==> src/rtl/hazard_unit.sv <==
// Pipeline hazard controller for the 5-stage RV32I core: load-use stall, branch flush,
// EX operand forwarding selects, and saturating stall/flush event counters.
module hazard_unit #(
    parameter int CNT_W = 16
) (
    input  logic             clk,
    input  logic             reset,
    input  logic [31:0]      instruction_IFID_in,
    input  logic             RegWEn_ID,
    input  logic [1:0]       WBsel_ID,
    input  logic             PCSel,
    output logic             stall_IF,
    output logic             flush_IFID,
    output logic             flush_IDEX,
    output logic [1:0]       fwdA_sel,
    output logic [1:0]       fwdB_sel,
    output logic [CNT_W-1:0] stall_count,
    output logic [CNT_W-1:0] flush_count
);

    localparam logic [6:0] OP_LUI    = 7'b0110111;
    localparam logic [6:0] OP_AUIPC  = 7'b0010111;
    localparam logic [6:0] OP_JAL    = 7'b1101111;
    localparam logic [6:0] OP_RTYPE  = 7'b0110011;
    localparam logic [6:0] OP_STORE  = 7'b0100011;
    localparam logic [6:0] OP_BRANCH = 7'b1100011;
    localparam logic [CNT_W-1:0] CNT_ONE = {{(CNT_W-1){1'b0}}, 1'b1};
    localparam logic [CNT_W-1:0] CNT_MAX = {CNT_W{1'b1}};

    logic       r_exValid, r_exRegwen, r_exLoad, r_exUse1, r_exUse2;
    logic [4:0] r_exRd, r_exRs1, r_exRs2;
    logic       r_memValid, r_memRegwen, r_memLoad;
    logic [4:0] r_memRd;
    logic       r_wbValid, r_wbRegwen, r_wbLoad;
    logic [4:0] r_wbRd;
    logic [CNT_W-1:0] r_stallCount, r_flushCount;

    logic [6:0] w_opcode;
    logic [4:0] w_rd, w_rs1, w_rs2;
    logic       w_useRs1, w_useRs2, w_loadUse, w_flushIDEX;
    logic       w_unusedBits;

    assign w_opcode = instruction_IFID_in[6:0];
    assign w_rd     = instruction_IFID_in[11:7];
    assign w_rs1    = instruction_IFID_in[19:15];
    assign w_rs2    = instruction_IFID_in[24:20];
    assign w_useRs1 = !(w_opcode == OP_LUI || w_opcode == OP_AUIPC || w_opcode == OP_JAL);
    assign w_useRs2 = (w_opcode == OP_RTYPE) || (w_opcode == OP_STORE) || (w_opcode == OP_BRANCH);

    // Load-use: the load in EX cannot supply its data until WB, so the ID consumer must wait a cycle.
    assign w_loadUse = r_exValid && r_exRegwen && r_exLoad && (r_exRd != 5'd0) &&
                       ((w_useRs1 && (w_rs1 == r_exRd)) || (w_useRs2 && (w_rs2 == r_exRd)));
    assign w_flushIDEX = PCSel || w_loadUse;

    // Funct fields and the older stages' load flags carry no hazard information.
    assign w_unusedBits = ^{instruction_IFID_in[31:25], instruction_IFID_in[14:12], r_memLoad, r_wbLoad};

    function automatic logic [1:0] fwdSelect(
        input logic       useRs,
        input logic [4:0] rs,
        input logic       memValid,
        input logic       memRegwen,
        input logic [4:0] memRd,
        input logic       wbValid,
        input logic       wbRegwen,
        input logic [4:0] wbRd
    );
        logic [1:0] sel;
        sel = 2'b00;
        if (useRs && memValid && memRegwen && (memRd != 5'd0) && (memRd == rs)) begin
            sel = 2'b01;
        end else if (useRs && wbValid && wbRegwen && (wbRd != 5'd0) && (wbRd == rs)) begin
            sel = 2'b10;
        end
        return sel;
    endfunction

    assign flush_IFID = !reset && PCSel;
    assign flush_IDEX = !reset && w_flushIDEX;
    assign stall_IF   = !reset && w_loadUse && !PCSel;
    assign fwdA_sel   = reset ? 2'b00 : fwdSelect(r_exUse1, r_exRs1, r_memValid, r_memRegwen, r_memRd,
                                                  r_wbValid, r_wbRegwen, r_wbRd);
    assign fwdB_sel   = reset ? 2'b00 : fwdSelect(r_exUse2, r_exRs2, r_memValid, r_memRegwen, r_memRd,
                                                  r_wbValid, r_wbRegwen, r_wbRd);

    always_ff @(posedge clk) begin
        if (reset) begin
            {r_exValid, r_exRegwen, r_exLoad, r_exUse1, r_exUse2} <= '0;
            {r_exRd, r_exRs1, r_exRs2} <= '0;
            {r_memValid, r_memRegwen, r_memLoad, r_memRd} <= '0;
            {r_wbValid, r_wbRegwen, r_wbLoad, r_wbRd} <= '0;
        end else begin
            {r_wbValid, r_wbRegwen, r_wbLoad, r_wbRd}     <= {r_memValid, r_memRegwen, r_memLoad, r_memRd};
            {r_memValid, r_memRegwen, r_memLoad, r_memRd} <= {r_exValid, r_exRegwen, r_exLoad, r_exRd};
            // A bubble clears every field so stale sources never drive forwarding.
            if (w_flushIDEX) begin
                {r_exValid, r_exRegwen, r_exLoad, r_exUse1, r_exUse2} <= '0;
                {r_exRd, r_exRs1, r_exRs2} <= '0;
            end else begin
                r_exValid  <= 1'b1;
                r_exRegwen <= RegWEn_ID;
                r_exLoad   <= (WBsel_ID == 2'b00);
                r_exUse1   <= w_useRs1;
                r_exUse2   <= w_useRs2;
                r_exRd     <= w_rd;
                r_exRs1    <= w_rs1;
                r_exRs2    <= w_rs2;
            end
        end
    end

    always_ff @(posedge clk) begin
        if (reset) begin
            r_stallCount <= '0;
            r_flushCount <= '0;
        end else begin
            if (stall_IF && (r_stallCount != CNT_MAX)) begin
                r_stallCount <= r_stallCount + CNT_ONE;
            end
            if (flush_IFID && (r_flushCount != CNT_MAX)) begin
                r_flushCount <= r_flushCount + CNT_ONE;
            end
        end
    end

    assign stall_count = r_stallCount;
    assign flush_count = r_flushCount;

endmodule

==> config.mk <==
export PLATFORM = ihp-sg13g2
export DESIGN_NAME = hazard_unit
export DESIGN_NICKNAME = d
export VERILOG_FILES = /design/src/rtl/hazard_unit.sv
export SDC_FILE = /design/constraint.sdc
export NUM_CORES = 1
export LEC_CHECK = 0
export BUFFER_PORTS_ARGS = -buffer_cell sg13g2_buf_2
export CORE_AREA = 25 25 131 155
export CTS_CLUSTER_DIAMETER = 100
export DETAILED_ROUTE_END_ITERATION = 6
export DIE_AREA = 0 0 156 180
export GPL_TIMING_DRIVEN = 0
export HOLD_SLACK_MARGIN = 0.03
export PLACE_DENSITY = 0.73
export REMOVE_ABC_BUFFERS = 1
export SETUP_SLACK_MARGIN = 0.02
export SLEW_MARGIN = 20
export SYNTH_ARGS = -nofsm -noshare
export SYNTH_HDL_FRONTEND = slang
export SYNTH_SLANG_ARGS = --single-unit
==> constraint.sdc <==
create_clock -name clk -period 3.11 [get_ports clk]
set_clock_uncertainty 0.2 [all_clocks]
set_input_delay 0.622 -clock clk [delete_from_list [all_inputs] [get_ports clk]]
set_output_delay 0.622 -clock clk [all_outputs]
set_load 0.03 [all_outputs]
# Word level (Yosys, flattened, before mapping)
# Index checks and enable logic that the tools add are counted.
[word_totals] ramBits=0 elab_cells=81 mem_bits_ro=0 reg_bits=66 output_inout_bits=39 latchBits=0 input_bits=38 memories=0
[op_classes] n_addsub=2 n_div=0 shifts=0 n_eq_ne=14 n_reduce_logical=42 n_lt_le_gt_ge=0 multipliers=0 bitwise=0 n_mux=7
[ops] op="adder 16 x 1 -> 16 bit (second input constant)" count=2
[ops] op="!= test 16 bit (second input constant)" count=2
[ops] op="equality test 5 bit" count=6
[ops] op="logical AND 1 bit" count=28
[ops] op="equality test 7 x 6 -> 1 bit (second input constant)" count=3
[ops] op="nonzero test 5 bit" count=3
[ops] op="equality test 7 bit (second input constant)" count=2
[ops] op="2-to-1 mux 2 bit" count=6
[ops] op="equality test 7 x 5 -> 1 bit (second input constant)" count=1
[ops] op="logical OR 1 bit" count=6
[ops] op="zero test 1 bit" count=3
[ops] op="zero test 2 bit" count=1
[ops] op="OR reduction 2 bit" count=1
[ops] op="2-to-1 mux 1 bit" count=1

# Longest topological paths before layout
# Gate-level depths: netlist of the first run.
[depth] depth_word=10 mapped_depth=8 ltp_nobuf=6

# Worst setup path after synthesis of the first run
# Ideal clock, no wire load.
[synth_path] path_type="in2out" from="input instruction_IFID_in[0]" to="output flush_IDEX" t_arrival_ps=1498 path_stages=7 n_path_buf=1 setup_slack_ps=790 t_required_ps=2288 path_cell_list="and2_1 nand4_1 nor4_1 a21o_1 buf_2 a21oi_1 nor2_1"
[synth_via] elab_chain_len=9 word_cells_on_any_way=17 classes_between="eq/ne: 6; reduce/logical: 11"
[synth_rtl] element="start, declared" line_no="8" text="input logic [31:0] instruction_IFID_in,"
[synth_rtl] element="equality test 7 x 6 -> 1 bit or equality test 7 x 5 -> 1 bit (tied branches)" line_no="47" text="assign w_useRs1 = !(w_opcode == OP_LUI || w_opcode == OP_AUIPC || w_opcode == OP_JAL);"
[synth_rtl] element="logical OR 1 bit (2 in a row)" line_no="47"
[synth_rtl] element="zero test 1 bit" line_no="47"
[synth_rtl] element="logical AND 1 bit" line_no="52" text="((w_useRs1 && (w_rs1 == r_exRd)) || (w_useRs2 && (w_rs2 == r_exRd)));"
[synth_rtl] element="logical OR 1 bit (*)" line_no="52"
[synth_rtl] element="logical AND 1 bit (*)" line_no="51" text="assign w_loadUse = r_exValid && r_exRegwen && r_exLoad && (r_exRd != 5'd0) &&"
[synth_rtl] element="logical OR 1 bit (*)" line_no="53" text="assign w_flushIDEX = PCSel || w_loadUse;"
[synth_rtl] element="logical AND 1 bit (*)" line_no="79" text="assign flush_IDEX = !reset && w_flushIDEX;"
[synth_rtl] element="end, declared" line_no="14" text="output logic flush_IDEX,"
# Mark *: on every way between the ends. The rest lies on a longest branch, timed or not.

# Worst setup path in the final report of the first run
[layout_path] from="input reset" to="output stall_IF"
[layout_via] elab_chain_len=3
[layout_rtl] element="start, declared" line_no="7" text="input logic reset,"
[layout_rtl] element="zero test 1 bit" line_no="80" text="assign stall_IF = !reset && w_loadUse && !PCSel;"
[layout_rtl] element="logical AND 1 bit (2 in a row)" line_no="80"
[layout_rtl] element="end, declared" line_no="12" text="output logic stall_IF,"
# Every way passes these cells.

==> out/metrics.yaml, run 1 <==
global_route:
  grt_antenna_before_repair: 0
  grt_max_degree: 17
  grtUsageTotal: 0.0572
  grt_first_pass_wirelength_mm: 17.8
  grt_overflow: 0
  grt_pass1_vias: 2727
drt:
  drt_iter0_drc: 104
  postRouteAntennaNets: 0
  first_pass_iters: 4
  num_vias: 2654
  routed_wl_mm: 11.0
  remaining_drc_errors: 0
  viasPerCell: 5.29
  wl_per_cell_um: 22.0
cells_and_area:
  syn_to_final_growth_pct: 26.1
  fin_cells: 502
  utilization: 0.554
  antenna_cells: 0
  drive_gt1_frac: 0.175
  final_nets: 528
  nFillCells: 755
logic_synthesis:
  synth.area.top_cells: "dfrbpq_1 54%, xnor2_1 4.9%, xor2_1 4.4%"
  synth-main-ff-cell: "dfrbpq_1"
  yosys_register_bits: 66
  yosys-top-cells-count: "66 x dfrbpq_1, 30 x nor2_1, 23 x and2_1, 21 x a21oi_1, 20 x xnor2_1"
  synth_cell_type_count: 32
  yosys_warnings: 1
  synth_top_area_frac: 0.545
  syn-cell-area_um2: 5930
  syn_area_per_cell_um2: 17.7
  seq_area_frac_synth: 0.545
  syn_inst: 336
  synth_most_common_cell: "dfrbpq_1"
  synth_top_area_cell: "dfrbpq_1"
floorplan:
  die_h_um: 180
  taps: 0
  fp.coreArea_um2: 13500
  io-pin-count: 77
  initial_core_util: 0.439
  dieArea_um2: 28100
  rows: 34
  die_w_um: 156
critical_path:
  critPathArrivalTime_ns: 1.87
  start_kind: "primary input"
  crit_path_max_incr_delay_ns: 0.19
  cpMostUsedCell: "buf_1"
  cp_slowest_cell: "buf_1"
  worstPathMaxFanout: 8
  path_class: "in2out"
  path_cells: "buf_2 > buf_1 > buf_1 > or2_1 > nor2_1 > a22oi_1 > buf_1 > inv_1 > buf_2"
  critPathRequiredTime_ns: 2.29
  cp-end-kind: "primary output"
clocking:
  cts_buffers: 17
  cts.sinks: 66
  cts_root_buf: "buf_4"
  postCtsHoldBufs: 0
  worstSkewPairLatency_ns: 0.33
  clock_path_buffers: 2
  cts.repair.resized: 0
  cts_tree: "built"
  cts.htree.levels: 4
  cts_setup_buffers: 0
  clkTransAtPathRegs_ns: 0.03
pwr:
  seqPwrFrac: 0.619
  power_mw: 1.90
  p_int_mw: 1.60
  ir_drop_mv: 1.67
  p_per_area_nw_per_um2: 254
  p_leak_nw: 411
  p_comb_frac: 0.040
  power.switching_mw: 0.300
  sw_frac_of_total: 0.158
  power_frac_clock: 0.341
timing:
  drv_slew: 0
  finalHoldViolations: 0
  worst_slew_pin_slew_ns: 0.307
  finalWorstSetupSlack_ns: 0.421
  hold_ws_ns: 0.0753
  finalSetupViolations: 0
  slew_headroom: 0.878
  rsz0062_at_grt: "false"
  max_freq_ghz: 0.372
  fin_crit_ns: 2.69
  period_share: 0.865
  fanout_violations: 1
place:
  gp_routability_congestion: 0.520
  io_buffers: 66
  preCtsSetupSlack_ns: 0.400
  dp_hpwl_mm: 8.77
  dpl.cell_count: 471
flow_run:
  maxCapViolCount: 0
run_status:
  violations: "max-fanout violations"
  status: "finished, violations left"
hold_path:
  min_path_type: "reg2reg"
==> logic make-up (layout without fill, tap and decap cells) <==
family | count (synthesis) | in the layout | synth area share
multiplexers | 1 | 1 | 0.00306
XOR/XNOR | 38 | 38 | 0.0930
AO/OA/AOI/OAI | 46 | 46 | 0.0755
other | 1 | 66 | 0.00122
AND/OR/NAND/NOR | 156 | 156 | 0.250
buffers and inverters | 28 | 129 | 0.0321
flip-flops | 66 | 66 | 0.545
==> layout make-up <==
type / count / area, µm² / area share
Timing Repair Buffer: 80 / 700 / 0.0936
Inverter: 18 / 98.0 / 0.0131
Tie cell: 66 / 479 / 0.0640
Clock buffer: 17 / 392 / 0.0524
Multi-Input combinational cell: 241 / 2500 / 0.334
Clock inverter: 14 / 76.2 / 0.0102
Sequential cell: 66 / 3230 / 0.432
==> path summary, 6_finish.rpt <==
| check | from | endpoint | slack, ns | cells past startpoint |
|---|---|---|---|---|
| setup / recovery | reset | stall_IF | 0.42 | 9 |
| hold / removal | r_memRegwen$_SDFF_PP0_ | r_wbRegwen$_SDFF_PP0_ | 0.08 | 1 |
| setup reg to reg | r_exRd[1]$_SDFF_PP0_ | stall_count[4]$_SDFFE_PP0P_ | 1.28 | 8 |
| hold reg to reg | r_memRegwen$_SDFF_PP0_ | r_wbRegwen$_SDFF_PP0_ | 0.08 | 1 |
==> power groups by stage <==
stage | logic [mW] | clock network [mW] | registers [mW]
final | 0.0763 | 0.649 | 1.18
after global routing | 0.0866 | 0.709 | 1.18
after global placement | 0.0709 | 0 | 1.19
after CTS | 0.0760 | 0.665 | 1.18
after detailed placement | 0.0756 | 0 | 1.19
after floorplan | 0.0410 | 0 | 1.19
==> through the flow <==
| stage | TNS (ns) | instance area [µm²] |
|---|---|---|
| 2_1_floorplan | 0 | 6310 |
| 3_3_place_gp | -0.193 | 6910 |
| 3_5_place_dp | 0 | 7010 |
| 4_1_cts | 0 | 7480 |
| 5_1_grt | 0 | 7480 |
| 6_report | 0 | 7480 |
==> registers in the layout, summed over array words and instances (netlist names) <==
signal,cells
r_memRegwen,1
r_memRd,5
r_exRd,5
r_exRs2,5
r_wbRegwen,1
r_memValid,1
r_exUse2,1
r_wbRd,5
stall_count,16
r_exRegwen,1
r_exRs1,5
r_exLoad,1
r_exValid,1
r_exUse1,1
r_wbValid,1
flush_count,16
==> cells in the final DEF (no fill, tap or decap), drive strengths merged, types with 18 or more instances in the layout <==
master,n
dfrbpq,66
nor2,30
tiehi,66
inv,32
buf,97
a21oi,22
xnor2,20
xor2,18
o21ai,18
and2,24
==> critical path, delay by kind of cell <==
kind                   cells  cell delay, ns
buffers and inverters      6            0.77
AO/OA/AOI/OAI              1            0.12
AND/OR/NAND/NOR            2            0.35
==> per-layer routing <==
metal	wire (µm)	up-vias	global-route usage
Metal4	296	0	0.000635
Metal5	0	-	0
Metal3	4310	43	0.0788
Metal1	-	1459	-
Metal2	6430	1152	0.157
Power figures use the tool's default switching activity.
==> inputs of run 2 (changes only) <==
ABC_AREA = 1   (was not set)
CORE_AREA = 25 25 119 141   (was 25 25 131 155)
DIE_AREA = 0 0 144 166   (was 0 0 156 180)
PLACE_DENSITY = 0.91   (was 0.73)
==> run 2 against run 1 <==
The flow still finishes with violations (max-fanout violations); register-to-register slack got worse by 0.70 ns; setup slack improved by 0.041 ns; fmax increased by 1.5%; sequential cell count stayed put; sequential share of layout area down 1.0 points; largest cell class unchanged; highest routed layer unchanged; largest power group unchanged; clock power about the same; sequential power about the same; area after synthesis grew 3.0%.
==> out/metrics.yaml, run 2 <==
drt:
  num_vias: 2892
  wl_metal2_mm: 7.14
  drt_iter0_drc: 207
  wl_per_cell_um: 22.0
  route.metal3.wl_mm: 4.49
  postRouteAntennaNets: 0
  viasPerCell: 5.28
  routed_wl_mm: 12.1
  first_pass_iters: 4
  dr_wl_metal4_um: 435
  remaining_drc_errors: 0
pwr:
  ir_drop_mv: 2.60
  p_leak_nw: 229
  power_mw: 1.90
  p_per_area_nw_per_um2: 248
critical_path:
  reg2regPathDepth: 12
  crit_path_max_incr_delay_ns: 0.20
  path_cells: "buf_2 > buf_1 > inv_1 > buf_1 > nand4_1 > nor4_1 > nand4_1 > nor2_1 > buf_2"
  cp-end-kind: "primary output"
  reg2reg_from: "flush_count[0]$_SDFFE_PP0P_"
  critPathRequiredTime_ns: 2.29
  start_kind: "primary input"
  critPathArrivalTime_ns: 1.83
  path_class: "in2out"
  ff2ff_setup_slack_ns: 0.58
  cp_slowest_cell: "buf_1"
  r2r-end: "flush_count[10]$_SDFFE_PP0P_"
  worstPathMaxFanout: 8
cells_and_area:
  final_cell_mix: "66 x dfrbpq_1, 66 x tiehi, 66 x buf_2"
  final_nets: 574
  regArea_um2: 3230
  antenna_cells: 0
  drive_gt1_frac: 0.170
  finalInstanceArea_um2: 7670
  multiInputGateArea_um2: 2570
  syn_to_final_growth_pct: 25.4
  nFillCells: 458
  fin_cells: 548
timing:
  finalHoldViolations: 0
  tns_ns: 0
  drv_slew: 0
  finalSetupViolations: 0
  period_share: 0.852
  fanout_violations: 1
  slew_headroom: 0.885
  fin_crit_ns: 2.65
  rsz0062_at_grt: "false"
  max_freq_ghz: 0.378
  worst_slew_pin_slew_ns: 0.288
global_route:
  grt_max_degree: 17
  grt_antenna_before_repair: 0
  grt_overflow: 0
  grtUsageTotal: 0.0715
  grt_pass1_vias: 2862
  grt_first_pass_wirelength_mm: 19.2
logic_synthesis:
  yosys_warnings: 1
  syn-cell-area_um2: 6110
  synth.area.top_cells: "dfrbpq_1 53%, nand2_1 7.0%, nand3_1 5.2%"
  yosys-top-cells-count: "66 x dfrbpq_1, 59 x nand2_1, 35 x nand3_1, 32 x nor2b_1, 30 x inv_1"
  synth_cell_type_count: 28
  yosys_register_bits: 66
  syn_inst: 379
  synth_most_common_cell: "dfrbpq_1"
  synth-main-ff-cell: "dfrbpq_1"
  syn_area_per_cell_um2: 16.1
  synth_top_area_cell: "dfrbpq_1"
  synth_top_area_frac: 0.529
  seq_area_frac_synth: 0.529
hold_path:
  min_delay_path_depth: 1
  worstHoldEndpoint: "r_memValid$_SDFF_PP0_"
  min_path_type: "reg2reg"
  min_from: "r_exValid$_SDFF_PP0_"
clocking:
  cts_tree: "built"
  cts_buffers: 17
  cts_setup_buffers: 0
  cts_root_buf: "buf_4"
  cts.sinks: 66
  cts.repair.resized: 0
  worstSkewPairLatency_ns: 0.33
  clock_path_buffers: 2
  clkTransAtPathRegs_ns: 0.03
  postCtsHoldBufs: 0
  cts.htree.levels: 4
place:
  dp_hpwl_mm: 9.28
  io_buffers: 66
  gp_routability_congestion: 0.518
  placed_area_um2: 7200
  dpl.cell_count: 517
floorplan:
  taps: 0
  io-pin-count: 77
  die_w_um: 144
  dieArea_um2: 23900
  die_h_um: 166
  fp.coreArea_um2: 10600
  rows: 30
  initial_core_util: 0.579
flow_run:
  maxCapViolCount: 0
run_status:
  violations: "max-fanout violations"
  status: "finished, violations left"
[run 2: cell types whose count changed in the layout (fill, tap and decap cells not counted), sizes merged, moves of 3 or more]
cell / delta
or3: -10
inv: +13
and3: -5
nor3: +3
buf: +6
a221oi: -3
nor2: -4
and4: -6
nor2b: +15
nand3: +22
o21ai: -13
nand2: +49
and2: -17
[run 2: kinds of logic (layout without fill, tap and decap cells)]
kind of cell	after synthesis	in the layout	share of synthesized area
XOR/XNOR	36	36	0.0855
AO/OA/AOI/OAI	31	31	0.0478
other	1	66	0.00119
AND/OR/NAND/NOR	201	201	0.287
buffers and inverters	44	148	0.0496
flip-flops	66	66	0.529
[run 2: worst max path at each step]
stage	from	endpoint	slack [ns]	cells after the start
3_3_place_gp	instruction_IFID_in[23]	stall_IF	0.16	8
2_1_floorplan	instruction_IFID_in[0]	stall_IF	0.55	7
4_1_cts	reset	fwdA_sel[1]	0.43	9
6_report	reset	fwdA_sel[1]	0.46	9
3_5_place_dp	reset	fwdA_sel[1]	0.42	9
5_1_grt	reset	fwdA_sel[1]	0.33	9
[run 2: per-layer routing]
layer / vias up / part of all wire / global-route usage
Metal2: 1270 / 0.59 / 0.203
Metal4: 0 / 0.036 / 0.00188
Metal1: 1549 / - / -
Metal3: 73 / 0.37 / 0.0944
Metal5: - / 0 / 0
[run 2: through the flow]
| stage | utilization | hold slack (ns) | setup slack, ns |
|---|---|---|---|
| 2_1_floorplan | - | 0.0536 | 0.555 |
| 3_3_place_gp | 0.668 | 0.0625 | 0.158 |
| 3_5_place_dp | 0.682 | 0.0712 | 0.420 |
| 4_1_cts | 0.726 | 0.0827 | 0.428 |
| 5_1_grt | 0.726 | 0.0959 | 0.328 |
| 6_report | 0.726 | 0.0844 | 0.462 |
[run 2: cell type report]
cell class / instances / area share
multi-input combinational: 268 / 0.335
tie: 66 / 0.0625
clock inverter: 14 / 0.00994
timing repair buffer: 86 / 0.0970
inverter: 31 / 0.0227
clock buffer: 17 / 0.0511
sequential: 66 / 0.422
[run 2: worst max-delay path: cells and delay by family]
kind	cells	cell delay, ns
buffers and inverters	5	0.67
AND/OR/NAND/NOR	4	0.54
[run 2: power by group]
group | switching (mW) | internal [mW] | total, mW
combinational | 0.0471 | 0.0343 | 0.0815
sequential | 0.00911 | 1.17 | 1.17
clock | 0.246 | 0.401 | 0.647
total | 0.302 | 1.60 | 1.90
